--- config.mk ---
export PLATFORM = ihp-sg13g2
export DESIGN_NAME = sm_addsub_pipe
export DESIGN_NICKNAME = d
export VERILOG_FILES = /design/src/rtl/sm_addsub_pipe.sv
export SDC_FILE = /design/constraint.sdc
export NUM_CORES = 1
export LEC_CHECK = 0
export CAP_MARGIN = 40
export CORE_MARGIN = 25
export CORE_UTILIZATION = 35
export CTS_BUF_LIST = sg13g2_buf_8
export DETAILED_ROUTE_END_ITERATION = 16
export DONT_BUFFER_PORTS = 1
export PLACE_DENSITY = 0.52
export SETUP_SLACK_MARGIN = 0.4
export SYNTH_ARGS = -nofsm -noshare
export SYNTH_HDL_FRONTEND = slang
export SYNTH_SLANG_ARGS = --single-unit
--- constraint.sdc ---
create_clock -name wb_clk_i -period 2.3 [get_ports wb_clk_i]
set_clock_uncertainty 0.2 [all_clocks]
set_input_delay 0 -clock wb_clk_i [delete_from_list [all_inputs] [get_ports wb_clk_i]]
set_output_delay 0 -clock wb_clk_i [all_outputs]
set_load 0.05 [all_outputs]
--- src/rtl/sm_addsub_pipe.sv ---
// Three-stage sign-magnitude add/sub/accumulate pipeline with a valid/ready stream
// interface, a saturating two's-complement accumulator and a per-result clamp flag.
module sm_addsub_pipe #(
    parameter int WIDTH = 18,
    parameter int ACC_W = 24
) (
    input  logic               wb_clk_i,
    input  logic               wb_rst_ni,
    input  logic               in_valid,
    output logic               in_ready,
    input  logic [1:0]         in_op,
    input  logic [WIDTH-1:0]   in_p,
    input  logic [WIDTH-1:0]   in_q,
    output logic               out_valid,
    input  logic               out_ready,
    output logic [ACC_W-1:0]   out_res,
    output logic               out_ovf,
    output logic [1:0]         out_op
);

    localparam int N  = ACC_W + 1;
    localparam int M  = ACC_W;
    localparam int LV = $clog2(M);

    localparam logic [1:0] OP_ADD  = 2'b00;
    localparam logic [1:0] OP_SUB  = 2'b01;
    localparam logic [1:0] OP_ACC  = 2'b10;
    localparam logic [1:0] OP_LOAD = 2'b11;

    localparam logic [N-1:0] ONE_N      = {{(N-1){1'b0}}, 1'b1};
    localparam logic [N-1:0] MAXMAG_TC  = {2'b00, {(ACC_W-1){1'b1}}};
    localparam logic [N-1:0] NEGMAX_TC  = ~MAXMAG_TC + ONE_N;

    function automatic logic [N-1:0] neg_tc(input logic [N-1:0] v);
        return ~v + ONE_N;
    endfunction

    // Negating a zero magnitude yields zero, so -0 folds to 0 here.
    function automatic logic [N-1:0] sm_to_tc(input logic [WIDTH-1:0] sm);
        logic [N-1:0] mag;
        mag = {{(N-WIDTH+1){1'b0}}, sm[WIDTH-2:0]};
        if (sm[WIDTH-1]) begin
            return neg_tc(mag);
        end else begin
            return mag;
        end
    endfunction

    // Returns {ovf, clamped value}.
    function automatic logic [N:0] clamp_tc(input logic [N-1:0] v);
        if ($signed(v) > $signed(MAXMAG_TC)) begin
            return {1'b1, MAXMAG_TC};
        end else if ($signed(v) < $signed(NEGMAX_TC)) begin
            return {1'b1, NEGMAX_TC};
        end else begin
            return {1'b0, v};
        end
    endfunction

    function automatic logic [ACC_W-1:0] tc_to_sm(input logic [N-1:0] v);
        logic [N-1:0] mag;
        if (v[N-1]) begin
            mag = neg_tc(v);
        end else begin
            mag = v;
        end
        return {v[N-1], mag[ACC_W-2:0]};
    endfunction

    logic             w_en;
    logic             r_s1_valid;
    logic [1:0]       r_s1_op;
    logic [N-1:0]     r_s1_p;
    logic [N-1:0]     r_s1_q;
    logic             r_s2_valid;
    logic [1:0]       r_s2_op;
    logic [N-1:0]     r_s2_sum;
    logic [N-1:0]     r_acc;
    logic             r_out_valid;
    logic [1:0]       r_out_op;
    logic [ACC_W-1:0] r_out_res;
    logic             r_out_ovf;

    logic [N-1:0]     w_s2_b;
    logic [N-1:0]     w_s2_half;
    logic [N-1:0]     w_s2_sum;
    logic [N:0]       w_s2_clamp;
    logic [N:0]       w_s3_clamp;
    logic [M-1:0]     w_pg_g [0:LV];
    logic [M-1:0]     w_pg_p [0:LV-1];

    assign w_en      = !(r_out_valid && !out_ready);
    assign in_ready  = w_en;
    assign out_valid = r_out_valid;
    assign out_op    = r_out_op;
    assign out_res   = r_out_res;
    assign out_ovf   = r_out_ovf;

    // Stage 1: capture the beat and convert both operands to two's complement.
    always_ff @(posedge wb_clk_i) begin
        if (!wb_rst_ni) begin
            r_s1_valid <= 1'b0;
            r_s1_op    <= OP_ADD;
            r_s1_p     <= '0;
            r_s1_q     <= '0;
        end else if (w_en) begin
            r_s1_valid <= in_valid;
            r_s1_op    <= in_op;
            r_s1_p     <= sm_to_tc(in_p);
            if (in_op == OP_SUB) begin
                r_s1_q <= neg_tc(sm_to_tc(in_q));
            end else begin
                r_s1_q <= sm_to_tc(in_q);
            end
        end
    end

    // Second adder input depends on the opcode.
    always_comb begin
        w_s2_b = '0;
        case (r_s1_op)
            OP_ADD:  w_s2_b = r_s1_q;
            OP_SUB:  w_s2_b = r_s1_q;
            OP_ACC:  w_s2_b = r_acc;
            OP_LOAD: w_s2_b = '0;
            default: w_s2_b = '0;
        endcase
    end

    // Kogge-Stone carry network over the low M bits; the top sum bit only needs carry M-1.
    always_comb begin
        w_s2_half = r_s1_p ^ w_s2_b;
        w_pg_g[0] = r_s1_p[M-1:0] & w_s2_b[M-1:0];
        w_pg_p[0] = w_s2_half[M-1:0];
        for (int l = 0; l < LV - 1; l++) begin
            for (int i = 0; i < M; i++) begin
                if (i >= (32'sd1 <<< l)) begin
                    w_pg_p[l+1][i] = w_pg_p[l][i] & w_pg_p[l][i - (32'sd1 <<< l)];
                end else begin
                    w_pg_p[l+1][i] = w_pg_p[l][i];
                end
            end
        end
        for (int l = 0; l < LV; l++) begin
            for (int i = 0; i < M; i++) begin
                if (i >= (32'sd1 <<< l)) begin
                    w_pg_g[l+1][i] = w_pg_g[l][i]
                                   | (w_pg_p[l][i] & w_pg_g[l][i - (32'sd1 <<< l)]);
                end else begin
                    w_pg_g[l+1][i] = w_pg_g[l][i];
                end
            end
        end
        w_s2_sum   = w_s2_half ^ {w_pg_g[LV], 1'b0};
        w_s2_clamp = clamp_tc(w_s2_sum);
    end

    // Stage 2: register the raw sum; ACC/LOAD commit the clamped sum to the accumulator.
    always_ff @(posedge wb_clk_i) begin
        if (!wb_rst_ni) begin
            r_s2_valid <= 1'b0;
            r_s2_op    <= OP_ADD;
            r_s2_sum   <= '0;
            r_acc      <= '0;
        end else if (w_en) begin
            r_s2_valid <= r_s1_valid;
            r_s2_op    <= r_s1_op;
            r_s2_sum   <= w_s2_sum;
            if (r_s1_valid && r_s1_op[1]) begin
                r_acc <= w_s2_clamp[N-1:0];
            end
        end
    end

    assign w_s3_clamp = clamp_tc(r_s2_sum);

    // Stage 3: clamp, flag and convert back to sign-magnitude into the output registers.
    always_ff @(posedge wb_clk_i) begin
        if (!wb_rst_ni) begin
            r_out_valid <= 1'b0;
            r_out_op    <= OP_ADD;
            r_out_res   <= '0;
            r_out_ovf   <= 1'b0;
        end else if (w_en) begin
            r_out_valid <= r_s2_valid;
            if (r_s2_valid) begin
                r_out_op  <= r_s2_op;
                r_out_res <= tc_to_sm(w_s3_clamp[N-1:0]);
                r_out_ovf <= w_s3_clamp[N];
            end
        end
    end

endmodule

==> flow_summary.json, run 1 <==
{
  "hold_end": "r_s1_q[10]",
  "irDropWorstVdd_v": 0.00880,
  "clk_latency_ns": 0.30,
  "cts_tree": "done",
  "drtAntennaViolNets": 0,
  "max_stage_delay_ns": 0.22,
  "layout_setup_ws_ns": -0.222,
  "ys_seq_area_frac": 0.384,
  "setup_violations": 37,
  "grt_usage": 0.0706,
  "cp.required_ns": 2.27,
  "initial_utilization": 0.358,
  "nets": 1611,
  "core_area_um2": 42400,
  "dr.pass1.iters": 5,
  "regArea_um2": 5840,
  "reg2reg_to": "r_acc[0]",
  "path_class": "register to register",
  "worstHoldStart": "in_q[17]",
  "whs_ns": 0.0147,
  "synth_seq_cells": 119,
  "fmax_ghz": 0.397,
  "path_clk_slew_ns": 0.03,
  "crit_chain": "buf_2 > buf_1 > nand3b_1 > buf_1 > a21o_1 > nand4_1 > buf_2 > nor4_2 > buf_2 > a21o_1 > buf_1 > buf_1 > o21ai_1 > and2_1 > xnor2_1 > and4_1 > nand4_1 > o21ai_1",
  "fp.dieArea_um2": 66700,
  "pin_count": 71,
  "num-fill-cells": 2564,
  "maxCapViolCount": 0,
  "syn_inst": 1071,
  "cts.path.max_buffers": 3,
  "drc_errors": 0,
  "fin_tns_setup_ns": -4.30,
  "final_common_cell": "buf_1",
  "final_cell_mix": "buf_1 (239), o21ai_1 (130), tiehi (119)",
  "postPlaceCellArea_um2": 16600,
  "final_area_um2": 20900,
  "clkSinkCount": 119,
  "synthDistinctLibCells": 42,
  "place_ws_ns": -0.197,
  "antenna_cells": 0,
  "utilization": 0.493,
  "start_kind": "register",
  "vias": 8687,
  "r2r_start": "r_s1_op[1]",
  "htreeDepth": 5,
  "hold_class": "primary input to register",
  "ys_warn_count": 1,
  "leakage_nw": 1460,
  "relSlewSlack": 0.813,
  "grt_max_degree": 81,
  "p_per_area_nw_per_um2": 319,
  "drv_fanout": 1,
  "viasPerCell": 5.51,
  "cts_buffers": 49,
  "gp_congestion": 0.481,
  "clockRootBuffer": "buf_8",
  "die_h_um": 258,
  "taps": 0,
  "cp_slowest_cell": "dfrbpq_2",
  "cp_common_cell": "buf_1",
  "worstSetupEndpointType": "register",
  "violations": "max-fanout violations, negative setup slack",
  "die_x_um": 258,
  "rrSetupSlack_ns": -0.22,
  "avgSynthCellArea_um2": 14.2,
  "hold_viol_final": 0,
  "wirelength_um": 37300,
  "rsz0062_at_grt": "yes",
  "antenna_found_initial": 0,
  "outcome": "complete, but fails checks",
  "cp_max_fo": 6,
  "hold_depth": 5,
  "io_buffers": 0,
  "area_growth_pct": 37.7,
  "multiInputGateArea_um2": 8590,
  "synth_ff_type": "dfrbpq_1",
  "fin_crit_ns": 2.52,
  "period_share": 1.10,
  "worst_pin_slew_ns": 0.469,
  "r2r_cells": 18,
  "grt_pass1_wl_um": 54700,
  "drtIter0Drc": 413,
  "dpl.hpwl_um": 26300,
  "grt_overflow": 0,
  "routedWlPerCell_um": 23.7,
  "rows": 54,
  "arrival_ns": 2.49,
  "drv_slew": 0,
  "synthesis.area_um2": 15200,
  "drive_above_1_share": 0.153,
  "grt_pass1_vias": 8272
}
## Yosys cell counts (26+ instances only)
| cell type | n | area (um^2) |
|---|---|---|
| dfrbpq_1 | 119 | 5830 |
| nor3_1 | 27 | 245 |
| nand2b_1 | 30 | 272 |
| buf_1 | 57 | 414 |
| a21o_1 | 37 | 470 |
| a21oi_1 | 84 | 762 |
| xnor2_1 | 42 | 610 |
| nor2b_1 | 29 | 263 |
| nor2_1 | 67 | 486 |
| and2_1 | 91 | 826 |
| nand2_1 | 116 | 842 |
| xor2_1 | 26 | 377 |
| o21ai_1 | 130 | 1180 |
| inv_1 | 51 | 278 |
## metrics by stage
stage | power, mW | cells
after floorplan | 3.77 | 1189
after global placement | 4.01 | 1293
after detailed placement | 4.02 | 1293
after CTS | 6.59 | 1487
after global routing | 6.95 | 1577
final | 6.67 | 1577
## power by group
group | internal, mW | total (mW) | switching [mW]
Clock | 1.57 | 2.33 | 0.757
Sequential | 2.98 | 3.10 | 0.115
Combinational | 0.618 | 1.25 | 0.630
## logic make-up (layout without fill, tap and decap cells)
family	after synthesis	count (layout)	share of synthesized area
compound gates	280	280	0.185
simple gates	456	456	0.265
flops	119	119	0.384
mux	19	19	0.0232
xor+xnor	68	68	0.0650
other cells	1	119	0.000478
buf+inv	128	516	0.0780
## cell type report
| class | count | share of cell area |
|---|---|---|
| clock buffer | 49 | 0.0552 |
| clock inverter | 10 | 0.00260 |
| inverter | 51 | 0.0134 |
| multi-input combinational | 823 | 0.410 |
| sequential | 119 | 0.279 |
| tie | 119 | 0.0413 |
| timing repair buffer | 406 | 0.198 |
## worst max-delay path by stage
| stage | from | endpoint | slack, ns | cells after the start |
|---|---|---|---|---|
| finish | r_s1_op[1] | r_acc[0] | -0.22 | 18 |
| global route | r_s1_op[1] | r_acc[0] | -0.36 | 20 |
| CTS | r_s1_op[1] | r_acc[0] | -0.16 | 15 |
| detailed placement | r_s1_op[1] | r_acc[0] | -0.20 | 15 |
| global placement | r_s1_op[1] | r_acc[0] | -0.15 | 15 |
| floorplan | r_s1_op[0] | r_acc[12] | -0.06 | 15 |
## layer usage
layer   up-vias  GRT usage  wire (um)
Metal3      227      0.116      16500
Metal4        2    0.00137       1490
Metal5        -          0          2
Metal2     3844      0.171      19300
Metal1     4614          -          -
## what timing repair did
| item | CTS | global route |
|---|---|---|
| resized for setup | 77 | 88 |
| setup buffers | 65 | 71 |
| pin swaps | 57 | 68 |
| hold buffers | 70 | 3 |
| hold endpoints to repair | 119 | 3 |
| endpoints found under the setup margin | 64 | 80 |
## sequential cells by signal (all words and copies together) (netlist names), 2 cells and up
name / flops
r_s1_op: 2
out_res: 24
r_acc: 24
r_s2_op: 2
r_s1_p: 18
r_s2_sum: 25
out_op: 2
r_s1_q: 18
## worst max-delay path, delay by kind of cell, from the launching register on
family,cells,cell delay [ns]
compound gates,4,0.39
flops,1,0.22
simple gates,6,0.75
buf+inv,7,0.67
xor+xnor,1,0.14
(Power assumes the default switching activity.)
==> run 2, diff against run 1 <==
CORE_UTILIZATION = 46   (was 35)
PLACE_DENSITY = 0.66   (was 0.52)
RECOVER_POWER = 100   (was unset)
==> flow_summary.json, run 2 (same netlist as run 1, synthesis figures left out) <==
{
  "final_area_um2": 20000,
  "final_common_cell": "buf_1",
  "core_area_um2": 32100,
  "relSlewSlack": 0.782,
  "viasPerCell": 5.64,
  "dr.pass1.iters": 4,
  "reg2reg_to": "r_acc[9]",
  "top_register": "r_s2_sum",
  "final_cell_mix": "buf_1 (203), o21ai_1 (130), tiehi (119)",
  "worstHoldStart": "in_q[2]",
  "cp.required_ns": 2.29,
  "vias": 8430,
  "p_per_area_nw_per_um2": 327,
  "htreeDepth": 5,
  "hold_end": "r_s1_q[5]",
  "grt_max_degree": 99,
  "r2r_start": "r_s1_op[1]",
  "cts_buffers": 49,
  "worst_pin_slew_ns": 0.546,
  "fmax_ghz": 0.398,
  "outcome": "complete, but fails checks",
  "r2r_cells": 20,
  "regArea_um2": 5840,
  "taps": 0,
  "pin_count": 71,
  "largest_register_ffs": 25,
  "path_clk_slew_ns": 0.03,
  "io_buffers": 0,
  "violations": "negative hold slack, max-fanout violations, negative setup slack",
  "stdcell_count": 1495,
  "whs_ns": -0.0127,
  "grt_pass1_wl_um": 50500,
  "arrival_ns": 2.50,
  "placed_cells": 1287,
  "nets": 1530,
  "area_growth_pct": 31.4,
  "layout_setup_ws_ns": -0.212,
  "drtIter0Drc": 500,
  "cts_tree": "done",
  "cp_max_fo": 8,
  "rsz0062_at_grt": "yes",
  "start_kind": "register",
  "wirelength_um": 34400,
  "grt_overflow": 0,
  "num-fill-cells": 1634,
  "multiInputGateArea_um2": 8500,
  "dpl.hpwl_um": 23900,
  "worstSetupEndpointType": "register",
  "drtAntennaViolNets": 0,
  "drc_errors": 0,
  "rows": 47,
  "hold_depth": 7,
  "leakage_nw": 902,
  "utilization": 0.621,
  "clk_latency_ns": 0.30,
  "clkSinkCount": 119,
  "rrSetupSlack_ns": -0.21,
  "initial_utilization": 0.473,
  "grt_pass1_vias": 7928,
  "drv_slew": 0,
  "fin_crit_ns": 2.51,
  "grt-busiest-layer": "Metal2",
  "grtUsagemetal4": 0.00352,
  "fin_tns_setup_ns": -3.15,
  "period_share": 1.09,
  "clockRootBuffer": "buf_8",
  "routedWlPerCell_um": 23.0,
  "path_class": "register to register",
  "metal3_usage": 0.125,
  "drv_fanout": 3,
  "hold_class": "primary input to register",
  "antenna_cells": 0,
  "drive_above_1_share": 0.125,
  "hold_viol_final": 1,
  "gp_congestion": 0.504,
  "postPlaceCellArea_um2": 16600,
  "die_h_um": 232,
  "die_x_um": 232,
  "grt_usage": 0.0784,
  "fp.dieArea_um2": 53700,
  "setup_violations": 33,
  "cts.path.max_buffers": 3,
  "antenna_found_initial": 0,
  "grtUsagemetal2": 0.192,
  "irDropWorstVdd_v": 0.00759,
  "maxCapViolCount": 0
}
## run 2: changes by cell type in the layout (fill, tap and decap cells not counted), moves of 3 or more
| cell | change |
|---|---|
| dlygate4sd2_1 | -4 |
| a21oi_2 | -8 |
| nor4_1 | +3 |
| nor4_2 | -3 |
| buf_1 | -36 |
| buf_2 | -27 |
| buf_8 | -13 |
| dlygate4sd3_1 | -4 |
| a21oi_1 | +8 |
## run 2: area by class of cell
type,instances,share of cell area
Inverter,51,0.0142
Clock inverter,9,0.00245
Tie cell,119,0.0433
Clock buffer,49,0.0579
Timing Repair Buffer,325,0.164
Multi-Input combinational cell,823,0.426
Sequential cell,119,0.293
## run 2: what timing repair did
item,4_1_cts,5_1_grt
setup buffers,43,41
pin swaps,45,38
hold endpoints to repair,119,92
endpoints found under the setup margin,63,86
gates resized for setup,52,45
hold buffers,42,24
## run 2: worst max-delay path: stages (launching register included)
cell and delay [ns]:
dfrbpq_2 0.25, buf_8 0.11, nor2b_1 0.03, a21o_1 0.12, a221oi_1 0.18, a221oi_1 0.12
buf_2 0.12, buf_8 0.09, a221oi_1 0.16, xor2_1 0.17, buf_1 0.10, buf_1 0.08
buf_1 0.07, buf_1 0.06, buf_1 0.07, buf_1 0.06, buf_1 0.06, buf_1 0.07
buf_2 0.08, a21oi_2 0.06, a21o_1 0.12
## run 2: worst max-delay path by stage
stage | startpoint | end | slack [ns]
finish | r_s1_op[1] | r_acc[9] | -0.21
global route | r_s1_op[1] | r_acc[0] | -0.31
CTS | r_s1_op[1] | r_acc[0] | -0.12
detailed placement | r_s1_op[1] | r_acc[0] | -0.31
global placement | r_s1_op[1] | r_acc[0] | -0.20
floorplan | r_s1_op[0] | r_acc[12] | -0.06
## run 2: where the power goes
| part | switching, mW | internal [mW] | total (mW) |
|---|---|---|---|
| sequential | 0.125 | 2.98 | 3.11 |
| clock | 0.744 | 1.57 | 2.31 |
| combinational | 0.567 | 0.535 | 1.10 |
| total | 1.44 | 5.09 | 6.52 |
## run 2: through the flow
stage,setup slack [ns],total power [mW]
2_1_floorplan,-0.0612,3.77
3_3_place_gp,-0.199,3.96
3_5_place_dp,-0.305,3.97
4_1_cts,-0.124,6.41
5_1_grt,-0.306,6.77
6_report,-0.212,6.52
## run 2: metal layers
metal | vias to the layer above | share of wire | wire length, um
Metal5 | - | 0.00035 | 12
Metal1 | 4446 | - | -
Metal4 | 2 | 0.037 | 1270
Metal2 | 3793 | 0.53 | 18200
Metal3 | 189 | 0.43 | 14900
==> run 3, diff against run 2 <==
ABC_AREA = 1   (was unset)
==> flow_summary.json, run 3 <==
{
  "ys_warn_count": 1,
  "taps": 0,
  "leakage_nw": 710,
  "swShare": 0.231,
  "period_share": 1.37,
  "clockRootBuffer": "buf_8",
  "cts_tree": "done",
  "avgSynthCellArea_um2": 14.3,
  "synth_top_cell_by_area": "dfrbpq_1",
  "rsz0062_at_grt": "yes",
  "cts.path.max_buffers": 3,
  "drtAntennaViolNets": 0,
  "synth.top_cell.area_share": 0.422,
  "synth_common_cells": "nand2_1 (140), a21oi_1 (135), dfrbpq_1 (119), o21ai_1 (109), nor2_1 (71)",
  "stdcell_count": 1606,
  "htreeDepth": 5,
  "dpl.hpwl_um": 21800,
  "yosysMostFrequentCell": "nand2_1",
  "irDropWorstVdd_v": 0.00553,
  "fin_crit_ns": 3.16,
  "rows": 45,
  "clk_latency_ns": 0.30,
  "drtIter0Drc": 483,
  "drv_slew": 0,
  "dr.pass1.iters": 5,
  "final_area_um2": 20400,
  "hold_end": "r_s1_q[23]",
  "wirelength_um": 35000,
  "pwr-share-comb": 0.200,
  "synthesis.area_um2": 13800,
  "p_clk_frac": 0.339,
  "gp_congestion": 0.499,
  "syn_inst": 967,
  "violations": "max-fanout violations, negative setup slack",
  "core_area_um2": 29300,
  "final_cell_mix": "buf_1 (355), nand2_1 (124), tiehi (119)",
  "largest_register_ffs": 25,
  "hold_class": "primary input to register",
  "routedWlPerCell_um": 21.8,
  "rrSetupSlack_ns": -0.86,
  "drv_fanout": 1,
  "hold_depth": 5,
  "path_clk_slew_ns": 0.02,
  "pin_count": 71,
  "reg2reg_to": "out_res[3]",
  "path_class": "register to register",
  "grt_overflow": 0,
  "cp_max_fo": 4,
  "antenna_cells": 0,
  "multiInputGateArea_um2": 7190,
  "regArea_um2": 5840,
  "io_buffers": 0,
  "initial_utilization": 0.471,
  "start_kind": "register",
  "area_growth_pct": 48.1,
  "p_switching_mw": 1.58,
  "worstHoldStart": "in_q[17]",
  "r2r_start": "r_s2_sum[15]",
  "num-fill-cells": 1382,
  "clkSinkCount": 119,
  "r2r_cells": 34,
  "hold_viol_final": 0,
  "synthDistinctLibCells": 34,
  "fp.dieArea_um2": 49800,
  "ys_top_cells_by_area": "dfrbpq_1 (42%), a21oi_1 (8.9%), nand2_1 (7.4%)",
  "outcome": "complete, but fails checks",
  "cp.required_ns": 2.28,
  "ys_seq_area_frac": 0.422,
  "die_h_um": 223,
  "worst_pin_slew_ns": 0.358,
  "setup_violations": 52,
  "viasPerCell": 5.35,
  "grt_pass1_vias": 8252,
  "grt_max_degree": 66,
  "place_ws_ns": -0.535,
  "pwr-share-seq": 0.461,
  "nets": 1639,
  "synth_seq_cells": 119,
  "utilization": 0.697,
  "p_per_area_nw_per_um2": 334,
  "fmax_ghz": 0.316,
  "synth_ff_type": "dfrbpq_1",
  "vias": 8592,
  "worstSetupEndpointType": "register",
  "placed_cells": 1280,
  "final_common_cell": "buf_1",
  "arrival_ns": 3.14,
  "cp_common_cell": "buf_1",
  "drc_errors": 0,
  "maxCapViolCount": 0,
  "antenna_found_initial": 0,
  "postPlaceCellArea_um2": 15900,
  "cts_buffers": 49,
  "top_register": "r_s2_sum",
  "intPower_mw": 5.24,
  "grt_usage": 0.0866,
  "max_stage_delay_ns": 0.18,
  "die_x_um": 223,
  "layout_setup_ws_ns": -0.860,
  "cp_slowest_cell": "dfrbpq_2",
  "relSlewSlack": 0.857,
  "grt_pass1_wl_um": 51900,
  "drive_above_1_share": 0.189
}
[run 3: changes by cell type in the layout (fill, tap and decap cells not counted), sizes merged, moves of 21 or more]
cell and delta:
buf +161, nand2 +85, nor3 -24, o21ai -21
dlygate4sd3 +24, and2 -83, a21o -27, a21oi +70
inv +27
[run 3: kinds of logic after synthesis]
kind of cell           after synthesis  synth area share
buffers and inverters              129            0.0784
AO/OA/AOI/OAI                      292             0.205
other                                1          0.000526
XOR/XNOR                            63            0.0663
flip-flops                         119             0.422
AND/OR/NAND/NOR                    363             0.227
[run 3: worst max path at each step]
stage	start	to	slack [ns]	cells after the start
6_report	r_s2_sum[15]	out_res[3]	-0.86	34
3_5_place_dp	r_s2_sum[15]	out_res[21]	-0.54	28
2_1_floorplan	r_s1_op[1]	r_acc[14]	-0.39	35
3_3_place_gp	r_s2_sum[15]	out_res[21]	-0.50	28
5_1_grt	r_s2_sum[15]	out_res[21]	-1.03	30
4_1_cts	r_s1_op[0]	r_acc[6]	-0.53	36
[run 3: layer usage]
metal	GRT usage	share of wire	wire, um
Metal2	0.216	0.53	18500
Metal3	0.135	0.40	14100
Metal4	0.00440	0.070	2440
Metal5	0	0.0015	54
[run 3: stage by stage]
| step | TNS (ns) | hold WS (ns) | power (mW) |
|---|---|---|---|
| 6_report | -26.27 | 0.0178 | 6.82 |
| 5_1_grt | -36.81 | 0.00896 | 7.08 |
| 4_1_cts | -18.20 | 0.00229 | 6.69 |
| 3_5_place_dp | -15.41 | -0.0652 | 4.10 |
| 3_3_place_gp | -13.57 | -0.0616 | 4.09 |
| 2_1_floorplan | -9.75 | -0.0629 | 3.80 |
[run 3: final cells by class]
cell class	count	area share
clock buffer	49	0.0565
sequential	119	0.286
multi-input combinational	718	0.352
timing repair buffer	514	0.237
clock inverter	11	0.00293
inverter	76	0.0234
tie	119	0.0423
[run 3: worst max-delay path: cells and delay by family (launching register included)]
family / cells / cell delay (ns)
compound gates: 4 / 0.41
buf+inv: 25 / 1.70
flops: 1 / 0.18
simple gates: 5 / 0.53
[run 3: repair_timing]
action                     4_1_cts  5_1_grt
setup endpoints to repair       52       85
hold buffers                    88        6
gates cloned                     0        0
hold endpoints to repair        99        7
gates resized for setup         41      107
pin swaps                       20       54
setup buffers                  120       39
[run 3: power by group through the flow]
stage / registers, mW / logic (mW) / clock network, mW
after floorplan: 3.14 / 0.657 / 0
after global placement: 3.16 / 0.923 / 0
after detailed placement: 3.17 / 0.939 / 0
after CTS: 3.15 / 1.22 / 2.33
after global routing: 3.16 / 1.49 / 2.43
final: 3.14 / 1.36 / 2.31
